`src/rtl/mul_share_arbiter.sv`:
```
// Two-requester round-robin front end sharing one shift-add multiplier.
// Each accepted operand pair is multiplied over WIDTH cycles. The product
// is then held in a response slot until the consumer takes it.
module mul_share_arbiter #(
  parameter int unsigned WIDTH = 4
) (
  input  logic               clk,
  input  logic               rst,
  input  logic               req0_valid,
  input  logic [WIDTH-1:0]   req0_a,
  input  logic [WIDTH-1:0]   req0_b,
  output logic               req0_ready,
  input  logic               req1_valid,
  input  logic [WIDTH-1:0]   req1_a,
  input  logic [WIDTH-1:0]   req1_b,
  output logic               req1_ready,
  output logic               rsp_valid,
  output logic               rsp_id,
  output logic [2*WIDTH-1:0] rsp_result,
  input  logic               rsp_ready,
  output logic               busy
);

  localparam int unsigned RW = 2 * WIDTH;
  localparam int unsigned CW = (WIDTH > 1) ? $clog2(WIDTH) : 1;
  localparam logic [CW-1:0] LAST_BIT = CW'(WIDTH - 1);

  typedef enum logic [1:0] {
    IDLE = 2'd0,
    MUL  = 2'd1,
    RESP = 2'd2
  } state_t;

  state_t            state;
  logic              ptr;
  logic [WIDTH-1:0]  op_a;
  logic [WIDTH-1:0]  op_b;
  logic              op_id;
  logic [RW-1:0]     acc;
  logic [CW-1:0]     cnt;

  logic              grant1;
  logic [RW-1:0]     partial;
  logic [RW-1:0]     acc_next;

  // Arbitration: the pointer only matters when both requesters are valid.
  always_comb begin
    grant1     = req1_valid && (!req0_valid || ptr);
    req0_ready = (state == IDLE) && req0_valid && !grant1;
    req1_ready = (state == IDLE) && grant1;
  end

  // One shift-add step: add a shifted copy of a when the current bit of b is set.
  always_comb begin
    partial  = '0;
    if (op_b[cnt]) begin
      partial = RW'(op_a) << cnt;
    end
    acc_next = acc + partial;
  end

  // Control FSM with the shared datapath and registered response outputs.
  always_ff @(posedge clk) begin
    if (rst) begin
      state      <= IDLE;
      ptr        <= 1'b0;
      op_a       <= '0;
      op_b       <= '0;
      op_id      <= 1'b0;
      acc        <= '0;
      cnt        <= '0;
      rsp_valid  <= 1'b0;
      rsp_id     <= 1'b0;
      rsp_result <= '0;
      busy       <= 1'b0;
    end else begin
      case (state)
        IDLE: begin
          if (req0_ready || req1_ready) begin
            op_a  <= req1_ready ? req1_a : req0_a;
            op_b  <= req1_ready ? req1_b : req0_b;
            op_id <= req1_ready;
            ptr   <= !req1_ready;
            acc   <= '0;
            cnt   <= '0;
            busy  <= 1'b1;
            state <= MUL;
          end
        end
        MUL: begin
          acc <= acc_next;
          cnt <= cnt + CW'(1);
          if (cnt == LAST_BIT) begin
            rsp_valid  <= 1'b1;
            rsp_result <= acc_next;
            rsp_id     <= op_id;
            state      <= RESP;
          end
        end
        RESP: begin
          if (rsp_ready) begin
            rsp_valid <= 1'b0;
            busy      <= 1'b0;
            state     <= IDLE;
          end
        end
        default: begin
          rsp_valid <= 1'b0;
          busy      <= 1'b0;
          state     <= IDLE;
        end
      endcase
    end
  end

endmodule

```
`config.mk`:
```
export PLATFORM = asap7
export DESIGN_NAME = mul_share_arbiter
export DESIGN_NICKNAME = d
export VERILOG_FILES = /design/src/rtl/mul_share_arbiter.sv
export SDC_FILE = /design/constraint.sdc
export NUM_CORES = 1
export LEC_CHECK = 0
export ABC_AREA = 1
export ABC_CLOCK_PERIOD_IN_PS = 600
export BUFFER_PORTS_ARGS = -buffer_cell BUFx2_ASAP7_75t_R
export CAP_MARGIN = 20
export CORE_UTILIZATION = 63
export CORNER = TC
export CTS_CLUSTER_DIAMETER = 20
export CTS_CLUSTER_SIZE = 12
export DETAILED_ROUTE_END_ITERATION = 12
export PLACE_DENSITY = 0.87
export SYNTH_ARGS = -nofsm -noshare
export SYNTH_HDL_FRONTEND = slang
export SYNTH_SLANG_ARGS = --single-unit
```
`constraint.sdc`:
```
# times in ps, capacitances in fF
create_clock -name clk -period 600 [get_ports clk]
set_clock_uncertainty 5 [all_clocks]
set_input_delay 150 -clock clk [delete_from_list [all_inputs] [get_ports clk]]
set_output_delay 150 -clock clk [all_outputs]
set_load 5 [all_outputs]
```
-- Word level (Yosys, flattened, before mapping)
Index checks and enable logic that the tools add are counted.
- bits in read-only memories: 0
- bits in latches: 0
- memories kept: 0
- bits in registers: 33
- output and inout bits: 13
- word-level logic and storage cells: 58
- bits of input ports: 21
- bits in writable memories: 0
- div/mod/pow operators: 0
- shift-type cells: 1
- $lt $le $gt $ge: 1
- $add $sub $neg: 2
- $mul: 0
- reduce and logical (&&, ||, !) cells: 17
- mux-type cells: 18
- eq/ne operators: 6
- bitwise gates (word level): 2
- operators with widths (operator ; number):
    $mux 8 ; 2
    $pmux 8 s2 ; 1
    $reduce_and 3->1 ; 3
    $add 8x8->8 ; 1
    $mux 2 ; 4
    $mux 4 ; 2
    $shl 4x2->8 ; 1
    $pmux 1 s3 ; 2
    $pmux 2 s3 ; 1
    $reduce_and 2->1 ; 3
    $eq 2x2->1 const B ; 2
    $logic_and 1x1->1 ; 4
    $mux 1 ; 4
    $ne 2x2->1 const B ; 2
    $pmux 2 s2 ; 1
    $logic_not 1->1 ; 3
    $lt 2x3->1 const B ; 1
    $add 2x1->2 const B ; 1
    $bmux 1 s2 ; 1
    $eq 2x1->1 const B ; 1
    $logic_not 2->1 ; 1
    $logic_or 1x1->1 ; 2
    $ne 2x1->1 const B ; 1
    $not 1->1 ; 2
    $reduce_bool 2->1 ; 1

-- Logic depth before layout (Yosys ltp)
Gate-level depths: netlist (run 1).
- depth in word-level cells: 8
- depth in mapped cells: 13
- depth with buffers taken out: 13

-- Worst setup path after synthesis (run 1)
OpenSTA, ideal clock, no wires.
- path kind: input port to flip-flop
- start: input req0_valid
- end: register acc[1]
- required time: 577.8 ps
- arrival: 353.7 ps
- stages: 8
- setup slack: 224.1 ps
- cell sequence: INVx1 OAI21x1 NOR2x1 OR3x1 AND2x2 INVx1 AO32x1 AND2x2
- elaborated cells between the ends (all ways): 10
- classes of those cells: eq/ne (1); reduce/logical (9)
- RTL lines (item ; RTL line ; text):
    start, declared ; 9 ; input logic req0_valid,
    $logic_not 1->1 ; 48 ; grant1 = req1_valid && (!req0_valid || ptr);
    $logic_or 1x1->1 ; 48 ;
    $logic_and 1x1->1 ; 48 ;
    $logic_and 1x1->1 ; 50 ; req1_ready = (state == IDLE) && grant1;
    net req1_ready ; 16 ; output logic req1_ready,
    $logic_or 1x1->1 ; 79 ; if (req0_ready || req1_ready) begin
    $ne 2x1->1 (no source line) ; -- ;
    $reduce_and 2->1 (no source line) ; -- ;
    end signal, assigned ; 91 ; acc <= acc_next;
    end, declared ; 39 ; logic [RW-1:0] acc;
The timed path passes the listed nets, and every way through them passes these cells.
A chain may end at the register's enable or synchronous reset.

-- Worst setup path after layout (run 1)
- start: register cnt[0]
- end: register acc[5]
- cells in the longest elaborated chain, start to end: 5
- elaborated cells between the ends (all ways): 6
- classes of those cells: add/sub (1); shift (1); mux (4)
- ends and longest elaborated chain (item ; RTL line ; text):
    start, declared ; 40 ; logic [CW-1:0] cnt;
    start signal, assigned ; 92 ; cnt <= cnt + CW'(1);
    $bmux 1 s2 ; 56 ; if (op_b[cnt]) begin
    $mux 1 (implied by the code) ; 56 ;
    $mux 8 (*) ; 56 ;
    $add 8x8->8 (*) ; 59 ; acc_next = acc + partial;
    $pmux 8 s2 (*) ; 77 ; case (state)
Mark *: on every way between the ends. The rest lies on a longest branch, timed or not. The select of a mux whose other input is x is not followed.

==> impl_metrics.yaml, run 1 <==
cts:
  clk_pin_slew_ps: 34
  cts_tree: "built"
  ctsHtreeMaxLevel: 2
  cts.path.max_buffers: 2
  cts_inserted_buffers: 5
  clock-sinks: 33
  cts_resized: 0
  cts-hold-fix-buffers: 0
  cts-root-buf: "BUFx2"
  clk_latency_ps: 52
  cts_setup_buffers: 0
synth:
  synthArstFlopShare_pct: 0
  syn_area_um2: 34.9
  avgSynthCellArea_um2: 0.118
  synth_top_cell_by_area: "DFFHQNx1"
  ys_seq_area_share_pct: 27.6
  synthFlopType: "DFFHQNx1"
  synthesis.nets: 317
  yosysMostFrequentCell: "INVx1"
  synth_top_area_share_pct: 27.6
  yosysWarnings: 1
  postSynthCellCount: 295
  synthTopCellsByArea: "DFFHQNx1, AOI21x1, NOR2x1, NAND2x1, OAI21x1"
  ys_seq_elements: 33
  synth.top_cells.by_count: "INVx1, AOI21x1, DFFHQNx1, NOR2x1, NAND2x1"
  synth_cell_types: 29
global_routing:
  grt_pass1_vias: 2474
  grt_max_degree: 18
  grt_pass1_wl_um: 1040
  gr-total-overflow: 0
  track_usage_pct: 9.04
floorplanning:
  rows: 27
  dieArea_um2: 89.2
  die_w_um: 9.44
  floorplan.io_pins: 34
  core_area_um2: 53.9
  initial_core_util_pct: 64.7
  die_y_um: 9.44
worst_setup_path:
  cpMostUsedCell: "NAND2x2"
  critPathBufInv: 1
  max_stage_delay_ps: 115
  r2r_start: "cnt[0]"
  path_delay_family: "simple AND/OR/NAND/NOR gates"
  ff2ff_path_depth: 11
  cp.arrival_ps: 475
  critPathRequiredTime_ps: 631
  critPathCaptureType: "register"
  crit_path_cell_trace: "INVx3 -> NAND2x1 -> NAND2x2 -> NAND2x2 -> NAND3x2 -> NAND2x1 -> NOR2x2 -> NAND2x2 -> AND3x1 -> OAI21x1 -> AOI21x1"
  crit_path_top_delay_cell: "DFFHQNx1"
  r2r-end: "acc[5]"
  critPathKind: "reg -> reg"
  start_kind: "register"
  rrSetupSlack_ps: 156
  path_max_fanout: 13
finish:
  finalInstanceArea_um2: 38.8
  drive_above_1_share_pct: 27.0
  area_delta_synth_final_pct: 11.2
  final_nets: 348
  layout.cells.non_filler: 380
  fill_cells: 295
  final_util_pct: 72.0
  diodes: 0
flow_run:
  max_cap_violations: 0
placement:
  place_hpwl_um: 495
  portBuffers: 33
  postPlaceCellArea_um2: 37.9
  gp_congestion: 0.540
  dp.cells: 373
min_path:
  min_path_type: "reg -> reg"
  whs_path_depth: 2
  holdPathEnd: "rsp_valid"
  hp-start: "rsp_valid"
sta:
  hold_violations: 0
  period_needed_ps: 444
  setup_violations: 0
  drv_slew: 0
  timing.final.crit_share_pct: 74.0
  relSlewSlack_pct: 56.8
  fin_setup_tns_ps: 0
  rsz0062_at_grt: "false"
  hold_ws_ps: 59.8
  worst_pin_slew_ps: 138
  fmax_ghz: 2.25
route:
  wl_per_cell_um: 1.67
  vias: 2540
  wl_um: 635
  dr_wl_m4_um: 52
  drc_errors: 0
  vias_per_cell: 6.68
  first_pass_iters: 2
  drt-initial-drc-count: 37
  ant_nets: 0
  wl_m2_um: 247
  dr_wl_m3_um: 308
pwr:
  leakage_nw: 33.7
  powerDensity_nw_per_um2: 4340
  vdd_ir_drop_max_uv: 1550
status:
  status: "completed"
per-stage QoR:
step / power [mW] / setup slack, ps
2_1_floorplan: 0.116 / 224
3_3_place_gp: 0.120 / 176
3_5_place_dp: 0.121 / 167
4_1_cts: 0.169 / 161
5_1_grt: 0.173 / 137
6_report: 0.169 / 156
flip-flops by register name, summed over array words and instances (netlist names):
register,count
state,2
op_b,4
ptr,1
acc,8
rsp_valid,1
cnt,2
busy,1
op_a,4
op_id,1
rsp_id,1
rsp_result,8
power breakdown:
part	switching [mW]	total, mW	internal (mW)
sequential	0.00540	0.0748	0.0694
clock	0.0225	0.0505	0.0280
combinational	0.0274	0.0433	0.0158
total	0.0553	0.169	0.113
metal layers:
layer / vias up / track usage, % / part of all wire (%)
M1: 1017 / - / -
M2: 1355 / 19.8 / 39
M3: 138 / 18.2 / 49
M4: 30 / 2.59 / 8.2
M5: 0 / 3.43 / 4.1
M6: 0 / 0 / 0
M7: - / 0 / 0
cell families (layout without fill, tap and decap cells):
kind of cell,Yosys count,count (layout),synth area share (%)
adder cells (fa/ha/maj),1,1,0.585
buffers and inverters,60,91,9.44
XOR/XNOR,2,2,0.919
AO/OA/AOI/OAI,101,101,32.2
flip-flops,33,33,27.6
AND/OR/NAND/NOR,98,98,29.3
worst max path at each step:
stage                          start       endpoint  slack (ps)  cells after the start
final                         cnt[0]         acc[5]         156                     11
after detailed placement      cnt[0]  rsp_result[5]         167                     11
after CTS                     cnt[0]  rsp_result[5]         161                     11
after global placement        cnt[0]         acc[5]         176                     11
after global routing          cnt[0]  rsp_result[7]         137                     12
after floorplan           req0_valid         acc[1]         224                      8
tightest hold or removal path: stages, from the launching register on:
cell,delay [ps]
DFFHQNx1,53
INVx1,10
AO22x1,20
placed cells by master (no fill, tap or decap):
master and instances:
AND2x2 9, AND2x4 1, AND3x1 5, AO21x1 21, AO22x1 2, AO31x2 1, AO32x1 1, AOI21x1 33
AOI221x1 1, BUFx2 38, BUFx24 1, BUFx4f 1, DFFHQNx1 33, FAx1 1, INVx1 47, INVx2 3
INVx3 1, NAND2x1 30, NAND2x2 4, NAND3x1 3, NAND3x2 3, NOR2x1 31, NOR2x2 4, NOR3x1 4
OA211x2 10, OA21x2 10, OAI21x1 22, OR3x1 4, XOR2x2 2
layout make-up:
| class | instances | area (um^2) | area share (%) |
|---|---|---|---|
| well taps | 54 | 1.57 | 4.06 |
| repair buffers | 33 | 2.41 | 6.20 |
| clock buffers | 7 | 0.919 | 2.37 |
| multi-input cells | 202 | 22.0 | 56.7 |
| flip-flops and latches | 33 | 9.62 | 24.8 |
| inverters | 51 | 2.30 | 5.93 |
No activity file was read; power rests on OpenSTA's default activity.
==> run 2: changes to the inputs <==
ABC_CLOCK_PERIOD_IN_PS = 384   (was 600)
CORE_UTILIZATION = 53   (was 63)
PLACE_DENSITY = 0.78   (was 0.87)
clock period = 384 ps   (was 600 ps; I/O delays follow)
==> impl_metrics.yaml, run 2 (synthesis gave the netlist of run 1 again) <==
pwr:
  power.total_mw: 0.286
  vdd_ir_drop_max_uv: 1990
  power_frac_comb_pct: 25.9
  pwr-share-clk_pct: 34.0
  powerDensity_nw_per_um2: 7100
  p_int_mw: 0.198
  swShare_pct: 31.0
  leakage_nw: 36.4
  seq_power_share_pct: 40.1
  switchingPower_mw: 0.0887
cts:
  clk_pin_slew_ps: 34
  ctsHtreeMaxLevel: 2
  cts-hold-fix-buffers: 0
  cts_inserted_buffers: 5
  clock-sinks: 33
  clk_latency_ps: 53
  cts_tree: "built"
  cts.path.max_buffers: 2
  cts-root-buf: "BUFx2"
global_routing:
  m3_usage_pct: 15.7
  grt_pass1_wl_um: 1060
  gr-total-overflow: 0
  track_usage_pct: 8.11
  use_m4_pct: 2.35
  grt_pass1_vias: 2462
  busiest_layer: "M2"
  grt.m2_usage_pct: 18.1
  grt_max_degree: 18
worst_setup_path:
  cp.arrival_ps: 413
  max_stage_delay_ps: 69
  crit_path_cell_trace: "INVx3 -> NOR2x1 -> NAND3x1 -> NOR2x1 -> INVx1 -> FAx1 -> NAND3x1 -> NOR2x1 -> OAI21x1 -> NOR2x1 -> OAI21x1 -> AOI21x1"
  path_max_fanout: 13
  critPathRequiredTime_ps: 427
  start_kind: "register"
  cpMostUsedCell: "NOR2x1"
  crit_path_top_delay_cell: "DFFHQNx1"
  critPathCaptureType: "register"
  critPathKind: "reg -> reg"
  rrSetupSlack_ps: 14
sta:
  drv_slew: 0
  fin_setup_tns_ps: 0
  worst_pin_slew_ps: 119
  relSlewSlack_pct: 63.0
  period_needed_ps: 370
  rsz0062_at_grt: "false"
  timing.final.crit_share_pct: 96.3
  fmax_ghz: 2.70
  setup_violations: 0
  hold_ws_ps: 58.5
  hold_violations: 0
finish:
  final_nets: 360
  layout.cells.non_filler: 397
  fill_cells: 365
  drive_above_1_share_pct: 29.8
  finalInstanceArea_um2: 40.3
  final_common_cell: "INVx1"
  seqCellArea_um2: 9.62
  diodes: 0
  reg.largest.list: "acc: 8 flops, rsp_result: 8 flops"
  area_delta_synth_final_pct: 15.5
  multi_input_area_um2: 22.0
  mostFrequentLayoutCells: "INVx1, BUFx2, AOI21x1, DFFHQNx1, NOR2x1"
placement:
  postPlaceCellArea_um2: 38.5
  gp_congestion: 0.540
  portBuffers: 33
  dp.cells: 382
  place_hpwl_um: 496
route:
  first_pass_iters: 2
  drc_errors: 0
  drt-initial-drc-count: 36
  vias: 2548
  wl_per_cell_um: 1.59
  wl_um: 631
  vias_per_cell: 6.42
  ant_nets: 0
floorplanning:
  die_y_um: 10.1
  dieArea_um2: 102
  core_area_um2: 63.0
  die_w_um: 10.1
  initial_core_util_pct: 55.4
  floorplan.io_pins: 34
  rows: 29
flow_run:
  max_cap_violations: 0
status:
  status: "completed"
min_path:
  min_path_type: "reg -> reg"
run 2: changes by cell type in the layout (fill, tap and decap cells not counted), sizes merged:
cell / before / now
BUF: 40 / 53
run 2: routing by layer:
| layer | up-vias | wire length (um) |
|---|---|---|
| M2 | 1352 | 253 |
| M5 | 0 | 32 |
| M6 | 0 | 0 |
| M7 | - | 0 |
| M1 | 1042 | - |
| M3 | 124 | 296 |
| M4 | 30 | 49 |
run 2: repair_timing:
item | 4_1_cts | 5_1_grt
setup endpoints to repair | 0 | 4
resized for setup | 0 | 0
setup buffers | 0 | 7
endpoints found under the hold margin | 0 | 0
run 2: worst max-delay path, delay by kind of cell, from the launching register on:
family / cells / cell delay [ps]
AOI/OAI and AO/OA: 3 / 45
buffers and inverters: 2 / 53
adders and majority gates: 1 / 29
DFF: 1 / 69
and+or+nand+nor: 6 / 162
run 2: power by group through the flow:
stage / combinational (mW) / sequential (mW) / clock (mW)
after floorplan: 0.0634 / 0.119 / 0
after global placement: 0.0708 / 0.119 / 0
after detailed placement: 0.0712 / 0.119 / 0
after CTS: 0.0715 / 0.115 / 0.0980
after global routing: 0.0777 / 0.115 / 0.101
final: 0.0742 / 0.115 / 0.0974
run 2: final timing paths:
path / from / to / depth (start not counted)
max: cnt[0] / acc[6] / 12
min: rsp_valid / rsp_valid / 2
max reg2reg: cnt[0] / acc[6] / 12
min reg2reg: rsp_valid / rsp_valid / 2
run 2: layout make-up:
cell class | instances | share of cell area [%]
repair buffers | 45 | 8.71
multi-input cells | 202 | 54.5
flip-flops and latches | 33 | 23.9
inverters | 51 | 5.71
clock buffers | 8 | 3.00
well taps | 58 | 4.19
run 2: metrics by stage:
step / setup WS [ps] / utilization (%)
after CTS: 3.74 / 63.1
after detailed placement: 11.9 / 61.1
after global placement: 17.3 / 61.1
after floorplan: 28.4 / -
final: 14.2 / 64.0
after global routing: 0.389 / 64.0
==> run 3: changes to the inputs <==
ABC_CLOCK_PERIOD_IN_PS = 470   (was 384)
CAP_MARGIN = not set   (was 20)
CORE_UTILIZATION = 63   (was 53)
PLACE_DENSITY = not set   (was 0.78)
PLACE_DENSITY_LB_ADDON = 0.3   (was not set)
clock period = 470 ps   (was 384 ps; I/O delays follow)
==> impl_metrics.yaml, run 3 (synthesis gave the netlist of run 1 again) <==
worst_setup_path:
  critPathKind: "reg -> reg"
  critPathRequiredTime_ps: 502
  path_max_fanout: 11
  crit_path_top_delay_cell: "DFFHQNx1"
  start_kind: "register"
  crit_path_cell_trace: "OAI21x1 -> NAND2x2 -> NAND3x2 -> NAND2x1 -> NOR2x2 -> NAND2x2 -> AND3x1 -> OAI21x1 -> AOI21x1"
  max_stage_delay_ps: 114
  critPathCaptureType: "register"
  cp.arrival_ps: 428
  path_delay_family: "simple AND/OR/NAND/NOR gates"
  critPathBufInv: 0
route:
  ant_nets: 0
  first_pass_iters: 2
  vias_per_cell: 6.58
  wl_per_cell_um: 1.59
  drt-initial-drc-count: 24
  wl_um: 610
  vias: 2527
  drc_errors: 0
sta:
  period_needed_ps: 395
  timing.final.crit_share_pct: 84.1
  drv_slew: 0
  relSlewSlack_pct: 58.1
  fin_setup_tns_ps: 0
  hold_violations: 0
  hold_ws_ps: 60.1
  rsz0062_at_grt: "false"
  setup_violations: 0
  fmax_ghz: 2.53
  worst_pin_slew_ps: 134
pwr:
  vdd_ir_drop_max_uv: 1360
  leakage_nw: 34.0
  powerDensity_nw_per_um2: 5300
finish:
  mostFrequentLayoutCells: "INVx1, BUFx2, AOI21x1, DFFHQNx1, NOR2x1"
  fill_cells: 292
  drive_above_1_share_pct: 27.9
  finalInstanceArea_um2: 39.0
  layout.cells.non_filler: 384
  final_nets: 351
  area_delta_synth_final_pct: 11.6
  final_common_cell: "INVx1"
  diodes: 0
  final_util_pct: 72.2
  reg.largest.list: "acc: 8 flops, rsp_result: 8 flops"
placement:
  portBuffers: 33
  place_hpwl_um: 489
  postPlaceCellArea_um2: 38.2
  gp_congestion: 0.533
  dp.cells: 376
floorplanning:
  initial_core_util_pct: 64.7
  die_y_um: 9.44
  dieArea_um2: 89.2
  floorplan.io_pins: 34
  core_area_um2: 53.9
  rows: 27
  die_w_um: 9.44
status:
  status: "completed"
global_routing:
  grt_pass1_vias: 2511
  grt_max_degree: 18
  grt_pass1_wl_um: 1060
  gr-total-overflow: 0
  track_usage_pct: 9.16
cts:
  clk_pin_slew_ps: 35
  ctsHtreeMaxLevel: 2
  cts_tree: "built"
  cts_resized: 0
  cts_inserted_buffers: 5
  clk_latency_ps: 53
  clock-sinks: 33
  cts.path.max_buffers: 2
  cts_setup_buffers: 0
  cts-hold-fix-buffers: 0
  cts-root-buf: "BUFx2"
min_path:
  min_path_type: "reg -> reg"
flow_run:
  max_cap_violations: 0
## run 3: worst paths after layout
kind / from / to / slack, ps / depth (start not counted)
hold reg to reg: busy / busy / 60 / 2
setup / recovery: cnt[1] / acc[5] / 75 / 9
setup reg to reg: cnt[1] / acc[5] / 75 / 9
hold / removal: busy / busy / 60 / 2
## run 3: routing by layer
metal / wire length (um) / vias up / share of wire, % / GRT usage (%)
M7: 0 / - / 0 / 0
M6: 0 / 0 / 0 / 0
M5: 25 / 0 / 4.1 / 3.53
M4: 52 / 32 / 8.5 / 2.36
M3: 294 / 129 / 48 / 18.3
M2: 237 / 1342 / 39 / 20.4
M1: - / 1024 / - / -
## run 3: through the flow
step                      total power, mW  setup slack [ps]
final                               0.206              74.6
after global routing                0.212              59.2
after CTS                           0.207              78.4
after detailed placement            0.155              82.9
after global placement              0.154              88.0
after floorplan                     0.149               114
## run 3: worst min-delay path: stages (launching register included)
cell and delay (ps):
DFFHQNx1 56, AO21x1 18, AOI21x1 9
## run 3: where the power goes
part,switching [mW],total [mW],internal [mW],leakage [nW]
logic,0.0365,0.0572,0.0207,25.8
clock network,0.0303,0.0552,0.0249,0.912
registers,0.00544,0.0940,0.0886,7.32
total,0.0722,0.206,0.134,34.0
## run 3: cell type report
cell class | instances | area, um^2 | area share, %
Multi-Input combinational cell | 202 | 22.0 | 56.5
Sequential cell | 33 | 9.62 | 24.7
Timing Repair Buffer | 36 | 2.67 | 6.85
Inverter | 51 | 2.30 | 5.91
Tap cell | 54 | 1.57 | 4.04
Clock buffer | 7 | 0.685 | 1.76
Clock inverter | 1 | 0.102 | 0.262
